--- config.mk ---
export PLATFORM = ihp-sg13g2
export DESIGN_NAME = bellek_erisim_birimi_flat
export DESIGN_NICKNAME = d
export VERILOG_FILES = /design/src/rtl/bellek_erisim_birimi_if.sv /design/src/rtl/bellek_erisim_birimi.sv /design/src/flat_wrapper.sv
export SDC_FILE = /design/constraint.sdc
export NUM_CORES = 1
export LEC_CHECK = 0
export ABC_AREA = 1
export BUFFER_PORTS_ARGS = -buffer_cell sg13g2_buf_2
export CAP_MARGIN = 20
export CELL_PAD_IN_SITES_DETAIL_PLACEMENT = 1
export CELL_PAD_IN_SITES_GLOBAL_PLACEMENT = 1
export CORE_MARGIN = 20
export CORE_UTILIZATION = 40
export DETAILED_ROUTE_END_ITERATION = 12
export PLACE_DENSITY = 0.81
export SLEW_MARGIN = 10
export SYNTH_ARGS = -nofsm -noshare
export SYNTH_HDL_FRONTEND = slang
export SYNTH_SLANG_ARGS = --single-unit
--- constraint.sdc ---
create_clock -name clk_g -period 2.9 [get_ports clk_g]
set_input_delay 0 -clock clk_g [delete_from_list [all_inputs] [get_ports clk_g]]
set_output_delay 0 -clock clk_g [all_outputs]
set_load 0.02 [all_outputs]
--- src/rtl/bellek_erisim_birimi_if.sv ---
// Data-memory port of the load/store unit.
//   master: drives request (gecerli, yaz, adres, veri, maske), observes hazir and read data.
//   slave : the memory side, drives bellek_hazir_g and bellek_veri_g.
// bellek_veri_g is only meaningful in a cycle where bellek_hazir_g=1.
interface bellek_erisim_birimi_if;
  logic        bellek_gecerli_c;
  logic        bellek_yaz_c;
  logic [31:0] bellek_adres_c;
  logic [31:0] bellek_veri_c;
  logic [3:0]  bellek_maske_c;
  logic        bellek_hazir_g;
  logic [31:0] bellek_veri_g;

  modport master (
    output bellek_gecerli_c,
    output bellek_yaz_c,
    output bellek_adres_c,
    output bellek_veri_c,
    output bellek_maske_c,
    input  bellek_hazir_g,
    input  bellek_veri_g
  );

  modport slave (
    input  bellek_gecerli_c,
    input  bellek_yaz_c,
    input  bellek_adres_c,
    input  bellek_veri_c,
    input  bellek_maske_c,
    output bellek_hazir_g,
    output bellek_veri_g
  );
endinterface

--- src/rtl/bellek_erisim_birimi.sv ---
// Load/store unit sitting after the ALU. Accepts one load/store per request, runs it on a
// valid/ready data-memory port and stalls the pipeline until the result is ready.
//
// Ports:
//   clk_g, rst_g           clock, asynchronous active-high reset
//   istek_gecerli_g        request present (held stable while durdur_c=1)
//   yaz_g, boyut_g         store/load select, access size (00 B, 01 H, 10 W, 11 illegal)
//   isaretsiz_g            zero-extend loads (LBU/LHU)
//   adres_g, veri_g        effective address, store data
//   durdur_c               pipeline stall
//   sonuc_gecerli_c        one-cycle completion strobe
//   sonuc_c                extended load data (0 for stores and faults)
//   hizasiz_c, hata_c      misaligned/illegal-size fault, bus timeout fault
//   bellek                 data-memory port (master side)
module bellek_erisim_birimi #(
  parameter int unsigned ZAMAN_ASIMI = 255
) (
  input  logic                          clk_g,
  input  logic                          rst_g,
  input  logic                          istek_gecerli_g,
  input  logic                          yaz_g,
  input  logic [1:0]                    boyut_g,
  input  logic                          isaretsiz_g,
  input  logic [31:0]                   adres_g,
  input  logic [31:0]                   veri_g,
  output logic                          durdur_c,
  output logic                          sonuc_gecerli_c,
  output logic [31:0]                   sonuc_c,
  output logic                          hizasiz_c,
  output logic                          hata_c,
  bellek_erisim_birimi_if.master        bellek
);

  localparam logic [15:0] SayacSon = 16'(ZAMAN_ASIMI - 1);

  typedef enum logic [1:0] {
    StBosta = 2'd0,
    StIstek = 2'd1,
    StYanit = 2'd2
  } durum_e;

  durum_e      durum_q, durum_d;
  logic [15:0] sayac_q, sayac_d;

  // Latched request fields, loaded on acceptance in StBosta.
  logic        yaz_q;
  logic [1:0]  boyut_q;
  logic        isaretsiz_q;
  logic [1:0]  ofset_q;
  logic [31:0] adres_q;
  logic [31:0] veri_q;
  logic [3:0]  maske_q;

  // Result registers, presented only in StYanit.
  logic [31:0] sonuc_q, sonuc_d;
  logic        hizasiz_q, hizasiz_d;
  logic        hata_q, hata_d;

  logic        yakala;
  logic        hizasiz_istek;
  logic [3:0]  maske_hesap;
  logic [31:0] veri_hesap;
  logic [31:0] yukle_veri;

  // Alignment check and lane steering for the incoming request.
  always_comb begin
    hizasiz_istek = 1'b0;
    maske_hesap   = 4'b0000;
    veri_hesap    = 32'h0;
    unique case (boyut_g)
      2'b00: begin
        maske_hesap = 4'b0001 << adres_g[1:0];
        veri_hesap  = {4{veri_g[7:0]}};
      end
      2'b01: begin
        hizasiz_istek = adres_g[0];
        maske_hesap   = (adres_g[1:0] == 2'b00) ? 4'b0011 : 4'b1100;
        veri_hesap    = {2{veri_g[15:0]}};
      end
      2'b10: begin
        hizasiz_istek = (adres_g[1:0] != 2'b00);
        maske_hesap   = 4'b1111;
        veri_hesap    = veri_g;
      end
      default: begin
        hizasiz_istek = 1'b1;
      end
    endcase
  end

  // Pick the addressed byte/half out of the returned word and extend it.
  always_comb begin
    logic [7:0]  bayt;
    logic [15:0] yarim;
    bayt       = bellek.bellek_veri_g[8*ofset_q +: 8];
    yarim      = bellek.bellek_veri_g[16*ofset_q[1] +: 16];
    yukle_veri = bellek.bellek_veri_g;
    unique case (boyut_q)
      2'b00:   yukle_veri = isaretsiz_q ? {24'h0, bayt} : {{24{bayt[7]}}, bayt};
      2'b01:   yukle_veri = isaretsiz_q ? {16'h0, yarim} : {{16{yarim[15]}}, yarim};
      default: yukle_veri = bellek.bellek_veri_g;
    endcase
  end

  // Next-state logic.
  always_comb begin
    durum_d   = durum_q;
    sayac_d   = sayac_q;
    sonuc_d   = sonuc_q;
    hizasiz_d = hizasiz_q;
    hata_d    = hata_q;
    yakala    = 1'b0;
    unique case (durum_q)
      StBosta: begin
        if (istek_gecerli_g) begin
          sonuc_d = 32'h0;
          hata_d  = 1'b0;
          sayac_d = 16'h0;
          if (hizasiz_istek) begin
            // Faulting requests never touch the bus.
            hizasiz_d = 1'b1;
            durum_d   = StYanit;
          end else begin
            hizasiz_d = 1'b0;
            yakala    = 1'b1;
            durum_d   = StIstek;
          end
        end
      end
      StIstek: begin
        if (bellek.bellek_hazir_g) begin
          // A ready in the timeout cycle still completes normally.
          sonuc_d = yaz_q ? 32'h0 : yukle_veri;
          durum_d = StYanit;
        end else if (sayac_q == SayacSon) begin
          hata_d  = 1'b1;
          sonuc_d = 32'h0;
          durum_d = StYanit;
        end else begin
          sayac_d = sayac_q + 16'd1;
        end
      end
      StYanit: begin
        // The request still on istek_gecerli_g is the one retiring now.
        sayac_d   = 16'h0;
        sonuc_d   = 32'h0;
        hizasiz_d = 1'b0;
        hata_d    = 1'b0;
        durum_d   = StBosta;
      end
      default: begin
        durum_d = StBosta;
      end
    endcase
  end

  always_ff @(posedge clk_g or posedge rst_g) begin
    if (rst_g) begin
      durum_q   <= StBosta;
      sayac_q   <= 16'h0;
      sonuc_q   <= 32'h0;
      hizasiz_q <= 1'b0;
      hata_q    <= 1'b0;
    end else begin
      durum_q   <= durum_d;
      sayac_q   <= sayac_d;
      sonuc_q   <= sonuc_d;
      hizasiz_q <= hizasiz_d;
      hata_q    <= hata_d;
    end
  end

  always_ff @(posedge clk_g or posedge rst_g) begin
    if (rst_g) begin
      yaz_q       <= 1'b0;
      boyut_q     <= 2'b00;
      isaretsiz_q <= 1'b0;
      ofset_q     <= 2'b00;
      adres_q     <= 32'h0;
      veri_q      <= 32'h0;
      maske_q     <= 4'b0000;
    end else if (yakala) begin
      yaz_q       <= yaz_g;
      boyut_q     <= boyut_g;
      isaretsiz_q <= isaretsiz_g;
      ofset_q     <= adres_g[1:0];
      adres_q     <= {adres_g[31:2], 2'b00};
      veri_q      <= veri_hesap;
      maske_q     <= maske_hesap;
    end
  end

  // Bus outputs come straight from registers; gating by state keeps them 0 outside the access.
  always_comb begin
    logic istekte;
    istekte                 = (durum_q == StIstek);
    bellek.bellek_gecerli_c = istekte;
    bellek.bellek_yaz_c     = istekte & yaz_q;
    bellek.bellek_adres_c   = istekte ? adres_q : 32'h0;
    bellek.bellek_veri_c    = istekte ? veri_q : 32'h0;
    bellek.bellek_maske_c   = istekte ? maske_q : 4'b0000;
  end

  always_comb begin
    logic yanitta;
    yanitta         = (durum_q == StYanit);
    durdur_c        = ((durum_q == StBosta) & istek_gecerli_g) | (durum_q == StIstek);
    sonuc_gecerli_c = yanitta;
    sonuc_c         = yanitta ? sonuc_q : 32'h0;
    hizasiz_c       = yanitta & hizasiz_q;
    hata_c          = yanitta & hata_q;
  end

endmodule
--- src/flat_wrapper.sv ---
// flat-port wrapper written by rule: the top's interface ports become plain ports
module bellek_erisim_birimi_flat 
#(
  parameter int unsigned ZAMAN_ASIMI = 255
)
  (clk_g, rst_g, istek_gecerli_g, yaz_g, boyut_g, isaretsiz_g, adres_g, veri_g, durdur_c, sonuc_gecerli_c, sonuc_c, hizasiz_c, hata_c, bellek_bellek_gecerli_c, bellek_bellek_yaz_c, bellek_bellek_adres_c, bellek_bellek_veri_c, bellek_bellek_maske_c, bellek_bellek_hazir_g, bellek_bellek_veri_g);
  bellek_erisim_birimi_if bellek_i ();
  input  logic clk_g;
  input  logic rst_g;
  input  logic istek_gecerli_g;
  input  logic yaz_g;
  input  logic [1:0] boyut_g;
  input  logic isaretsiz_g;
  input  logic [31:0] adres_g;
  input  logic [31:0] veri_g;
  output logic durdur_c;
  output logic sonuc_gecerli_c;
  output logic [31:0] sonuc_c;
  output logic hizasiz_c;
  output logic hata_c;
  output wire logic [$bits(bellek_i.bellek_gecerli_c)-1:0] bellek_bellek_gecerli_c;
  output wire logic [$bits(bellek_i.bellek_yaz_c)-1:0] bellek_bellek_yaz_c;
  output wire logic [$bits(bellek_i.bellek_adres_c)-1:0] bellek_bellek_adres_c;
  output wire logic [$bits(bellek_i.bellek_veri_c)-1:0] bellek_bellek_veri_c;
  output wire logic [$bits(bellek_i.bellek_maske_c)-1:0] bellek_bellek_maske_c;
  input wire logic [$bits(bellek_i.bellek_hazir_g)-1:0] bellek_bellek_hazir_g;
  input wire logic [$bits(bellek_i.bellek_veri_g)-1:0] bellek_bellek_veri_g;
  assign bellek_bellek_gecerli_c = bellek_i.bellek_gecerli_c;
  assign bellek_bellek_yaz_c = bellek_i.bellek_yaz_c;
  assign bellek_bellek_adres_c = bellek_i.bellek_adres_c;
  assign bellek_bellek_veri_c = bellek_i.bellek_veri_c;
  assign bellek_bellek_maske_c = bellek_i.bellek_maske_c;
  assign bellek_i.bellek_hazir_g = bellek_bellek_hazir_g;
  assign bellek_i.bellek_veri_g = bellek_bellek_veri_g;
  bellek_erisim_birimi #(.ZAMAN_ASIMI(ZAMAN_ASIMI)) u_core (.clk_g(clk_g), .rst_g(rst_g), .istek_gecerli_g(istek_gecerli_g), .yaz_g(yaz_g), .boyut_g(boyut_g), .isaretsiz_g(isaretsiz_g), .adres_g(adres_g), .veri_g(veri_g), .durdur_c(durdur_c), .sonuc_gecerli_c(sonuc_gecerli_c), .sonuc_c(sonuc_c), .hizasiz_c(hizasiz_c), .hata_c(hata_c), .bellek(bellek_i));
endmodule
==> impl_metrics.py, run 1 <==
metrics = {
    "status": {
        "status": "finished with violations",
        "violations": "max-fanout violations",
    },
    "synthesis": {
        "ys_seq_elements": 124,
        "synthFlopType": "dfrbpq_1",
        "synthesis.area_um2": 12000,
        "yosys_warnings": 1,
        "syn_inst": 839,
        "ys_types": 28,
        "syn_avg_cell_area_um2": 14.3,
        "ys_seq_area_share_pct": 50.7,
    },
    "routing": {
        "wl_metal3_um": 15700,
        "routed.top_layer": "Metal5",
        "wl_um": 37200,
        "drtIter0Drc": 411,
        "metal2_length_um": 20200,
        "drtPass1Iterations": 4,
        "wl_per_cell_um": 30.1,
        "routed_via_density": 5.74,
        "vias": 7085,
        "drcViolationCount": 0,
        "ant_nets": 0,
        "wl_metal4_um": 1260,
    },
    "grt": {
        "grt_max_degree": 17,
        "grt_pass1_wl_um": 55600,
        "grt_use_total_pct": 10.8,
        "grt_pass1_vias": 7543,
        "gr-total-overflow": 0,
        "antenna_found_initial": 0,
    },
    "sta": {
        "worst_pin_slew_ns": 0.517,
        "fin_crit_sh_pct": 67.5,
        "period_needed_ns": 1.96,
        "setup_ws_ns": 0.942,
        "clock_skew_ns": 0.00959,
        "max_freq_mhz": 511,
        "slew_violations": 0,
        "hold_viol": 0,
        "finalSetupTns_ns": 0,
        "setup_viol_count_final": 0,
        "drv_fanout": 1,
        "slew_headroom_pct": 79.4,
        "rsz0062_at_grt": "false",
    },
    "cts": {
        "cts_setup_buffers": 0,
        "cts_root_buffer": "buf_8",
        "clock_sinks": 124,
        "cts_tree": "built",
        "clk_pin_slew_ns": 0.02,
        "cts_buffer_depth": 3,
        "cts_resized": 0,
        "cts_buffers": 49,
        "htree_levels": 5,
        "holdBufCountCts": 100,
        "clk_latency_ns": 0.37,
    },
    "worst_setup_path": {
        "cp.arrival_ns": 2.20,
        "worst_ep_required_time_ns": 3.14,
        "cpMostUsedCell": "buf_1",
        "path_cells": "dlygate4sd3_1 > buf_2 > nor2_1 > a21o_1 > and2_1 > nand2_1 > buf_1 > buf_1 > buf_1 > buf_1 > a221oi_1 > dlygate4sd3_1 > a21oi_1",
        "r2r_slack_ns": 1.16,
        "r2r-end": "u_core.veri_q[11]$_DFFE_PP0P_",
        "slowest_stage": "dlygate4sd3_1",
        "critPathTopFamily": "buffers and inverters",
        "path_class": "input port to flip-flop",
        "critPathCaptureType": "flip-flop",
        "critical_path_peak_fanout": 8,
        "timing.rr.start": "u_core.durum_q[0]$_DFFE_PP0P_",
        "crit_buf_inv": 7,
        "start_kind": "input port",
        "reg2reg_depth": 10,
        "critical_path.max_stage_delay_ns": 0.40,
    },
    "floorplan": {
        "chipWidth_um": 213,
        "initial_core_util_pct": 40.8,
        "tapCellCount": 0,
        "core_area_um2": 29400,
        "dieArea_um2": 45400,
        "rows": 45,
        "die_h_um": 213,
        "ios": 210,
    },
    "power": {
        "leakage_nw": 768,
        "p_per_area_nw_per_um2": 392,
        "vdd.ir_drop.worst_v": 0.00757,
    },
    "cells_and_area": {
        "layout-drive-gt1-share_pct": 21.8,
        "nets": 1337,
        "final_core_util_pct": 58.6,
        "instances_no_fill": 1235,
        "antenna_cells": 0,
        "final_cell_mix": "207 x buf_2, 137 x inv_1, 132 x nor2_1, 124 x dfrbpq_1, 100 x dlygate4sd3_1",
        "nFillCells": 1994,
        "area_growth_syn_to_layout_pct": 43.8,
        "final_common_cell": "buf_2",
        "design_area_um2": 17200,
    },
    "placement": {
        "io_buffers": 207,
        "placed_cells": 1082,
        "gp_congestion": 0.598,
        "post_dp_cell_area_um2": 14100,
        "pre_cts_ws_ns": 1.22,
        "dp_hpwl_um": 25000,
    },
    "worst_hold_path": {
        "hold_path.class": "input port to async pin",
    },
    "flow_run": {
        "drv_cap": 0,
    },
}
metrics by stage:
step | total power [mW] | hold slack (ns)
after global placement | 4.30 | 0.176
final | 6.75 | 0.0256
after global routing | 7.02 | 0.0147
after CTS | 6.72 | 0.00776
after floorplan | 3.89 | 0.103
after detailed placement | 4.34 | 0.179
cell families after synthesis:
family	Yosys count	share of synthesized area [%]
flops	124	50.7
other cells	1	0.0606
buf+inv	183	9.51
compound gates	178	14.5
simple gates	330	21.7
mux	23	3.48
registers in the layout, summed over array words and instances (netlist names), 2 cells and up:
register        cells
u_core.adres_q     30
u_core.boyut_q      2
u_core.durum_q      2
u_core.sonuc_q     32
u_core.sayac_q     16
u_core.maske_q      4
u_core.veri_q      32
u_core.ofset_q      2
routing by layer:
layer	track usage, %	vias up
Metal1	-	3567
Metal4	0.502	2
Metal5	0	-
Metal3	16.1	163
Metal2	28.1	3353
power breakdown:
group          internal [mW]  switching, mW
Sequential              2.92          0.128
Clock                   1.64          0.647
Combinational          0.567          0.850
worst register-to-register path, stage delays in order, from the launching register on:
cell,delay (ns)
dfrbpq_1,0.21
inv_2,0.05
and2_1,0.09
nand2_1,0.05
buf_1,0.14
buf_1,0.20
buf_1,0.17
buf_1,0.18
a221oi_1,0.07
dlygate4sd3_1,0.40
a21oi_1,0.06
synth_stat cells (3+ instances only):
master | number | area, um^2
inv_1 | 133 | 724
nor2_1 | 132 | 958
dfrbpq_1 | 124 | 6070
nand2_1 | 98 | 711
o21ai_1 | 86 | 780
a21oi_1 | 55 | 499
nand3_1 | 39 | 354
buf_1 | 36 | 261
nor2b_1 | 31 | 281
mux2_1 | 23 | 417
a22oi_1 | 16 | 174
a21o_1 | 11 | 140
a221oi_1 | 9 | 131
nand2b_1 | 8 | 72.6
buf_2 | 7 | 63.5
nand2_2 | 6 | 65.3
nor3_1 | 6 | 54.4
buf_4 | 5 | 72.6
nand4_1 | 3 | 32.7
nor2_2 | 3 | 32.7
worst max-delay path by stage:
stage,slack [ns],depth (start not counted),to,startpoint
finish,0.94,13,u_core.veri_q[11]$_DFFE_PP0P_,boyut_g[1]
detailed placement,1.22,12,u_core.veri_q[8]$_DFFE_PP0P_,boyut_g[0]
floorplan,0.57,1,u_core.adres_q[10]$_DFFE_PP0P_,rst_g
global route,0.80,13,u_core.veri_q[11]$_DFFE_PP0P_,boyut_g[1]
global placement,1.35,12,u_core.veri_q[8]$_DFFE_PP0P_,boyut_g[0]
CTS,1.01,13,u_core.veri_q[11]$_DFFE_PP0P_,boyut_g[1]
layout make-up:
class	count	area [um^2]	area share, %
inverters	135	742	4.31
multi-input cells	531	4760	27.6
flip-flops and latches	124	6070	35.3
repair buffers	390	4110	23.9
tie cells	2	14.5	0.0842
clock buffers	49	1500	8.73
clock inverters	4	21.8	0.126
Power figures use the tool's default switching activity.
==> run 2, diff against run 1 <==
==> constraint.sdc (replaced) <==
create_clock -name clk_g -period 2 [get_ports clk_g]
set_input_delay 0 -clock clk_g [delete_from_list [all_inputs] [get_ports clk_g]]
set_output_delay 0 -clock clk_g [all_outputs]
set_load 0.02 [all_outputs]
==> impl_metrics.py, run 2 (same netlist as run 1, synthesis figures left out) <==
metrics = {
    "cts": {
        "holdBufCountCts": 107,
        "cts_setup_buffers": 0,
        "cts_tree": "built",
        "cts_buffers": 49,
        "cts_resized": 0,
        "clk_pin_slew_ns": 0.02,
        "cts_root_buffer": "buf_8",
        "htree_levels": 5,
        "cts_buffer_depth": 3,
        "clk_latency_ns": 0.37,
        "clock_sinks": 124,
    },
    "worst_setup_path": {
        "timing.rr.start": "u_core.ofset_q[0]$_DFFE_PP0P_",
        "worst_ep_required_time_ns": 2.24,
        "cp.arrival_ns": 2.08,
        "path_class": "input port to flip-flop",
        "path_cells": "dlygate4sd3_1 > buf_2 > nor2_1 > a21o_1 > and2_1 > nand2_1 > buf_1 > buf_1 > a221oi_1 > dlygate4sd3_1 > a21oi_1",
        "critPathCaptureType": "flip-flop",
        "start_kind": "input port",
        "critical_path.max_stage_delay_ns": 0.44,
        "slowest_stage": "dlygate4sd3_1",
        "critical_path_peak_fanout": 8,
        "worstSetupStartpoint": "boyut_g[0]",
    },
    "power": {
        "vdd.ir_drop.worst_v": 0.00709,
        "p_per_area_nw_per_um2": 563,
        "leakage_nw": 757,
        "power_mw": 9.79,
    },
    "sta": {
        "slew_headroom_pct": 78.7,
        "worst_pin_slew_ns": 0.534,
        "clock_skew_ns": 0.0115,
        "period_needed_ns": 1.84,
        "setup_ws_ns": 0.159,
        "setup_viol_count_final": 0,
        "fin_crit_sh_pct": 92.0,
        "max_freq_mhz": 543,
        "hold_viol": 0,
        "finalSetupTns_ns": 0,
        "slew_violations": 0,
        "rsz0062_at_grt": "false",
        "drv_fanout": 1,
    },
    "floorplan": {
        "core_area_um2": 29400,
        "dieArea_um2": 45400,
        "initial_core_util_pct": 40.8,
        "ios": 210,
        "die_h_um": 213,
        "tapCellCount": 0,
        "chipWidth_um": 213,
        "rows": 45,
    },
    "routing": {
        "drtPass1Iterations": 5,
        "metal2_length_um": 20300,
        "routed_via_density": 5.69,
        "drcViolationCount": 0,
        "wl_per_cell_um": 29.9,
        "vias": 7078,
        "routed.top_layer": "Metal5",
        "ant_nets": 0,
        "wl_metal4_um": 1280,
        "wl_um": 37300,
        "wl_metal3_um": 15600,
        "drtIter0Drc": 398,
    },
    "worst_hold_path": {
        "hold_path.class": "input port to flip-flop",
        "hold_start": "bellek_bellek_veri_g[25]",
    },
    "placement": {
        "dp_hpwl_um": 25000,
        "pre_cts_ws_ns": 0.466,
        "gp_congestion": 0.598,
        "io_buffers": 207,
    },
    "cells_and_area": {
        "nFillCells": 2003,
        "area_growth_syn_to_layout_pct": 45.0,
        "reg_top3": "u_core.sonuc_q x32, u_core.veri_q x32, u_core.adres_q x30",
        "final_cell_mix": "211 x buf_2, 136 x inv_1, 132 x nor2_1, 124 x dfrbpq_1, 107 x dlygate4sd3_1",
        "nets": 1347,
        "antenna_cells": 0,
        "layout-drive-gt1-share_pct": 22.0,
        "final_common_cell": "buf_2",
    },
    "grt": {
        "antenna_found_initial": 0,
        "grt_pass1_wl_um": 56100,
        "grt_use_total_pct": 11.0,
        "gr-total-overflow": 0,
        "grt_pass1_vias": 7593,
        "grt_max_degree": 17,
    },
    "status": {
        "violations": "max-fanout violations",
        "status": "finished with violations",
    },
    "flow_run": {
        "drv_cap": 0,
    },
}
## run 2: cell count changes in the layout (fill, tap and decap cells not counted), sizes merged
| cell | before | now |
|---|---|---|
| dlygate4sd3 | 100 | 107 |
| buf | 339 | 342 |
## run 2: final timing paths
check                                            endpoint  slack [ns]  depth (start not counted)
max reg2reg                 u_core.sonuc_q[1]$_DFFE_PP0P_        0.35                          7
max                          u_core.veri_q[8]$_DFFE_PP0P_        0.16                         11
min                        u_core.sonuc_q[25]$_DFFE_PP0P_        0.05                          5
min reg2reg                 u_core.veri_q[22]$_DFFE_PP0P_        0.29                          2
min in group asynchronous  u_core.adres_q[21]$_DFFE_PP0P_        0.27                          3
max in group asynchronous    u_core.veri_q[5]$_DFFE_PP0P_        1.03                          6
## run 2: report_power, final
group / switching, mW / internal, mW
Sequential: 0.170 / 4.23
Combinational: 1.23 / 0.846
Clock: 0.936 / 2.37
## run 2: layer usage
metal   global-route usage, %  vias to the layer above
Metal5                      0                        -
Metal1                      -                     3576
Metal3                   16.1                      168
Metal4                  0.866                        2
Metal2                   28.4                     3332
## run 2: final cells by class
| class | instances | area, um^2 | area share (%) |
|---|---|---|---|
| tie | 2 | 14.5 | 0.0835 |
| multi-input combinational | 531 | 4760 | 27.4 |
| clock buffer | 49 | 1500 | 8.66 |
| inverter | 135 | 744 | 4.28 |
| sequential | 124 | 6070 | 35.0 |
| timing repair buffer | 400 | 4260 | 24.5 |
| clock inverter | 4 | 21.8 | 0.125 |
## run 2: worst max-delay path: cells and delay by family
kind	cells	cell delay, ns
compound gates	3	0.33
buf+inv	5	1.30
simple gates	3	0.45
## run 2: stage by stage
step,instances,hold slack [ns],instance area [um^2],utilization (%)
final,1245,0.0508,17400,59.1
after global routing,1245,0.0790,17400,59.1
after CTS,1245,0.00566,17400,59.1
after detailed placement,1085,0.179,14100,48.0
after global placement,1085,0.176,14100,48.0
after floorplan,840,0.103,12000,-
==> run 3, diff against run 2 <==
--- a/config.mk
+++ b/config.mk
@@ -10,11 +10,12 @@
 export CAP_MARGIN = 20
 export CELL_PAD_IN_SITES_DETAIL_PLACEMENT = 1
 export CELL_PAD_IN_SITES_GLOBAL_PLACEMENT = 1
-export CORE_MARGIN = 20
 export CORE_UTILIZATION = 40
 export DETAILED_ROUTE_END_ITERATION = 12
+export GPL_TIMING_DRIVEN = 0
 export PLACE_DENSITY = 0.81
 export SLEW_MARGIN = 10
 export SYNTH_ARGS = -nofsm -noshare
 export SYNTH_HDL_FRONTEND = slang
 export SYNTH_SLANG_ARGS = --single-unit
+export TNS_END_PERCENT = 30
==> impl_metrics.py, run 3 (same netlist as run 1, synthesis figures left out) <==
metrics = {
    "status": {
        "status": "finished with violations",
        "violations": "max-fanout violations",
    },
    "grt": {
        "antenna_found_initial": 0,
        "grt_pass1_wl_um": 59700,
        "grt_use_total_pct": 12.3,
        "grt_pass1_vias": 7862,
        "grt_max_degree": 17,
        "gr-total-overflow": 0,
    },
    "power": {
        "leakage_nw": 750,
        "vdd.ir_drop.worst_v": 0.0157,
        "p_per_area_nw_per_um2": 569,
        "power_mw": 9.97,
    },
    "routing": {
        "wl_per_cell_um": 31.4,
        "ant_nets": 0,
        "vias": 7377,
        "wl_metal4_um": 1340,
        "drtIter0Drc": 369,
        "routed_via_density": 5.82,
        "drcViolationCount": 0,
        "drtPass1Iterations": 4,
        "metal2_length_um": 21400,
        "wl_metal3_um": 17100,
        "wl_um": 39800,
    },
    "sta": {
        "slew_violations": 0,
        "finalSetupTns_ns": 0,
        "setup_viol_count_final": 0,
        "hold_viol": 0,
        "worst_pin_slew_ns": 0.523,
        "max_freq_mhz": 543,
        "rsz0062_at_grt": "false",
        "period_needed_ns": 1.84,
        "clock_skew_ns": 0.00752,
        "fin_crit_sh_pct": 92.0,
        "slew_headroom_pct": 79.1,
        "drv_fanout": 1,
    },
    "cts": {
        "cts_setup_buffers": 0,
        "cts_tree": "built",
        "clk_latency_ns": 0.37,
        "cts_buffer_depth": 3,
        "htree_levels": 5,
        "clk_pin_slew_ns": 0.02,
        "cts_root_buffer": "buf_8",
        "clock_sinks": 124,
        "cts_buffers": 49,
    },
    "floorplan": {
        "rows": 45,
        "chipWidth_um": 208,
        "core_area_um2": 29400,
        "die_h_um": 208,
        "ios": 210,
        "tapCellCount": 0,
        "dieArea_um2": 43300,
        "initial_core_util_pct": 40.8,
    },
    "cells_and_area": {
        "nets": 1370,
        "instances_no_fill": 1268,
        "layout-drive-gt1-share_pct": 22.5,
        "antenna_cells": 0,
        "final_common_cell": "buf_2",
        "reg_top3": "u_core.sonuc_q x32, u_core.veri_q x32, u_core.adres_q x30",
        "area_growth_syn_to_layout_pct": 46.3,
        "final_cell_mix": "216 x buf_2, 136 x inv_1, 132 x nor2_1, 124 x dfrbpq_1, 102 x buf_1",
    },
    "worst_hold_path": {
        "hold_start": "bellek_bellek_veri_g[7]",
        "hold_depth": 4,
        "hold_path.class": "input port to flip-flop",
        "min_to": "u_core.sonuc_q[7]$_DFFE_PP0P_",
    },
    "worst_setup_path": {
        "crit_buf_inv": 8,
        "r2r_slack_ns": 0.31,
        "path_cells": "dlygate4sd3_1 > buf_2 > nor2_1 > buf_2 > buf_2 > a21o_2 > and2_1 > nand2_1 > buf_2 > buf_1 > buf_2 > a221oi_1 > dlygate4sd3_1 > a21oi_1",
        "critical_path.max_stage_delay_ns": 0.41,
        "reg2reg_depth": 12,
        "timing.rr.start": "u_core.boyut_q[1]$_DFFE_PP0P_",
        "path_class": "input port to flip-flop",
        "cpMostUsedCell": "buf_2",
        "critPathCaptureType": "flip-flop",
        "critical_path_peak_fanout": 8,
        "slowest_stage": "dlygate4sd3_1",
        "critPathTopFamily": "buffers and inverters",
        "cp.arrival_ns": 2.08,
        "worst_ep_required_time_ns": 2.24,
        "start_kind": "input port",
        "r2r-end": "u_core.sonuc_q[16]$_DFFE_PP0P_",
    },
    "placement": {
        "gp_congestion": 0.590,
        "io_buffers": 207,
        "dp_hpwl_um": 27700,
        "placed_cells": 1115,
    },
    "flow_run": {
        "drv_cap": 0,
    },
}
==> run 3: stage by stage <==
step	instance area, um^2	worst slack (ns)	hold slack, ns	util (%)
3_5_place_dp	14400	0.230	0.181	48.9
4_1_cts	17500	0.0447	0.00266	59.6
6_report	17500	0.160	0.0150	59.6
3_3_place_gp	13900	0.143	0.176	47.2
5_1_grt	17500	0.0463	0.00463	59.6
2_1_floorplan	12000	0.705	0.103	-
==> run 3: repair_timing <==
item	CTS	global route
setup endpoints to repair	0	5
hold buffers	100	0
gates resized for setup	0	3
hold endpoints to repair	106	0
==> run 3: cell type report <==
cell class / instances / area (um^2)
fill: 1990 / 11900
sequential: 124 / 6070
multi-input combinational: 531 / 4760
timing repair buffer: 375 / 4010
clock buffer: 49 / 1500
inverter: 135 / 744
buffer: 48 / 397
clock inverter: 4 / 21.8
tie: 2 / 14.5
==> run 3: tightest hold or removal path: cells and delay by family <==
family                 cells  cell delay, ns
buffers and inverters      1            0.06
AOI/OAI and AO/OA          3            0.25
==> run 3: layer usage <==
metal	GRT usage, %	part of all wire [%]
Metal2	31.5	54
Metal5	0	0
Metal4	0.512	3.4
Metal3	18.6	43
==> run 3: worst max path at each step <==
stage	from	end	slack, ns	depth (start not counted)
after floorplan	rst_g	u_core.adres_q[10]$_DFFE_PP0P_	0.70	1
after global placement	rst_g	u_core.veri_q[17]$_DFFE_PP0P_	0.14	2
final	boyut_g[0]	u_core.veri_q[12]$_DFFE_PP0P_	0.16	14
after detailed placement	boyut_g[0]	u_core.veri_q[13]$_DFFE_PP0P_	0.23	13
after CTS	boyut_g[0]	u_core.veri_q[12]$_DFFE_PP0P_	0.04	14
after global routing	boyut_g[0]	u_core.veri_q[12]$_DFFE_PP0P_	0.05	14
==> run 3: power breakdown <==
part / internal, mW / switching (mW)
combinational: 0.882 / 1.32
clock: 2.37 / 0.991
sequential: 4.23 / 0.165
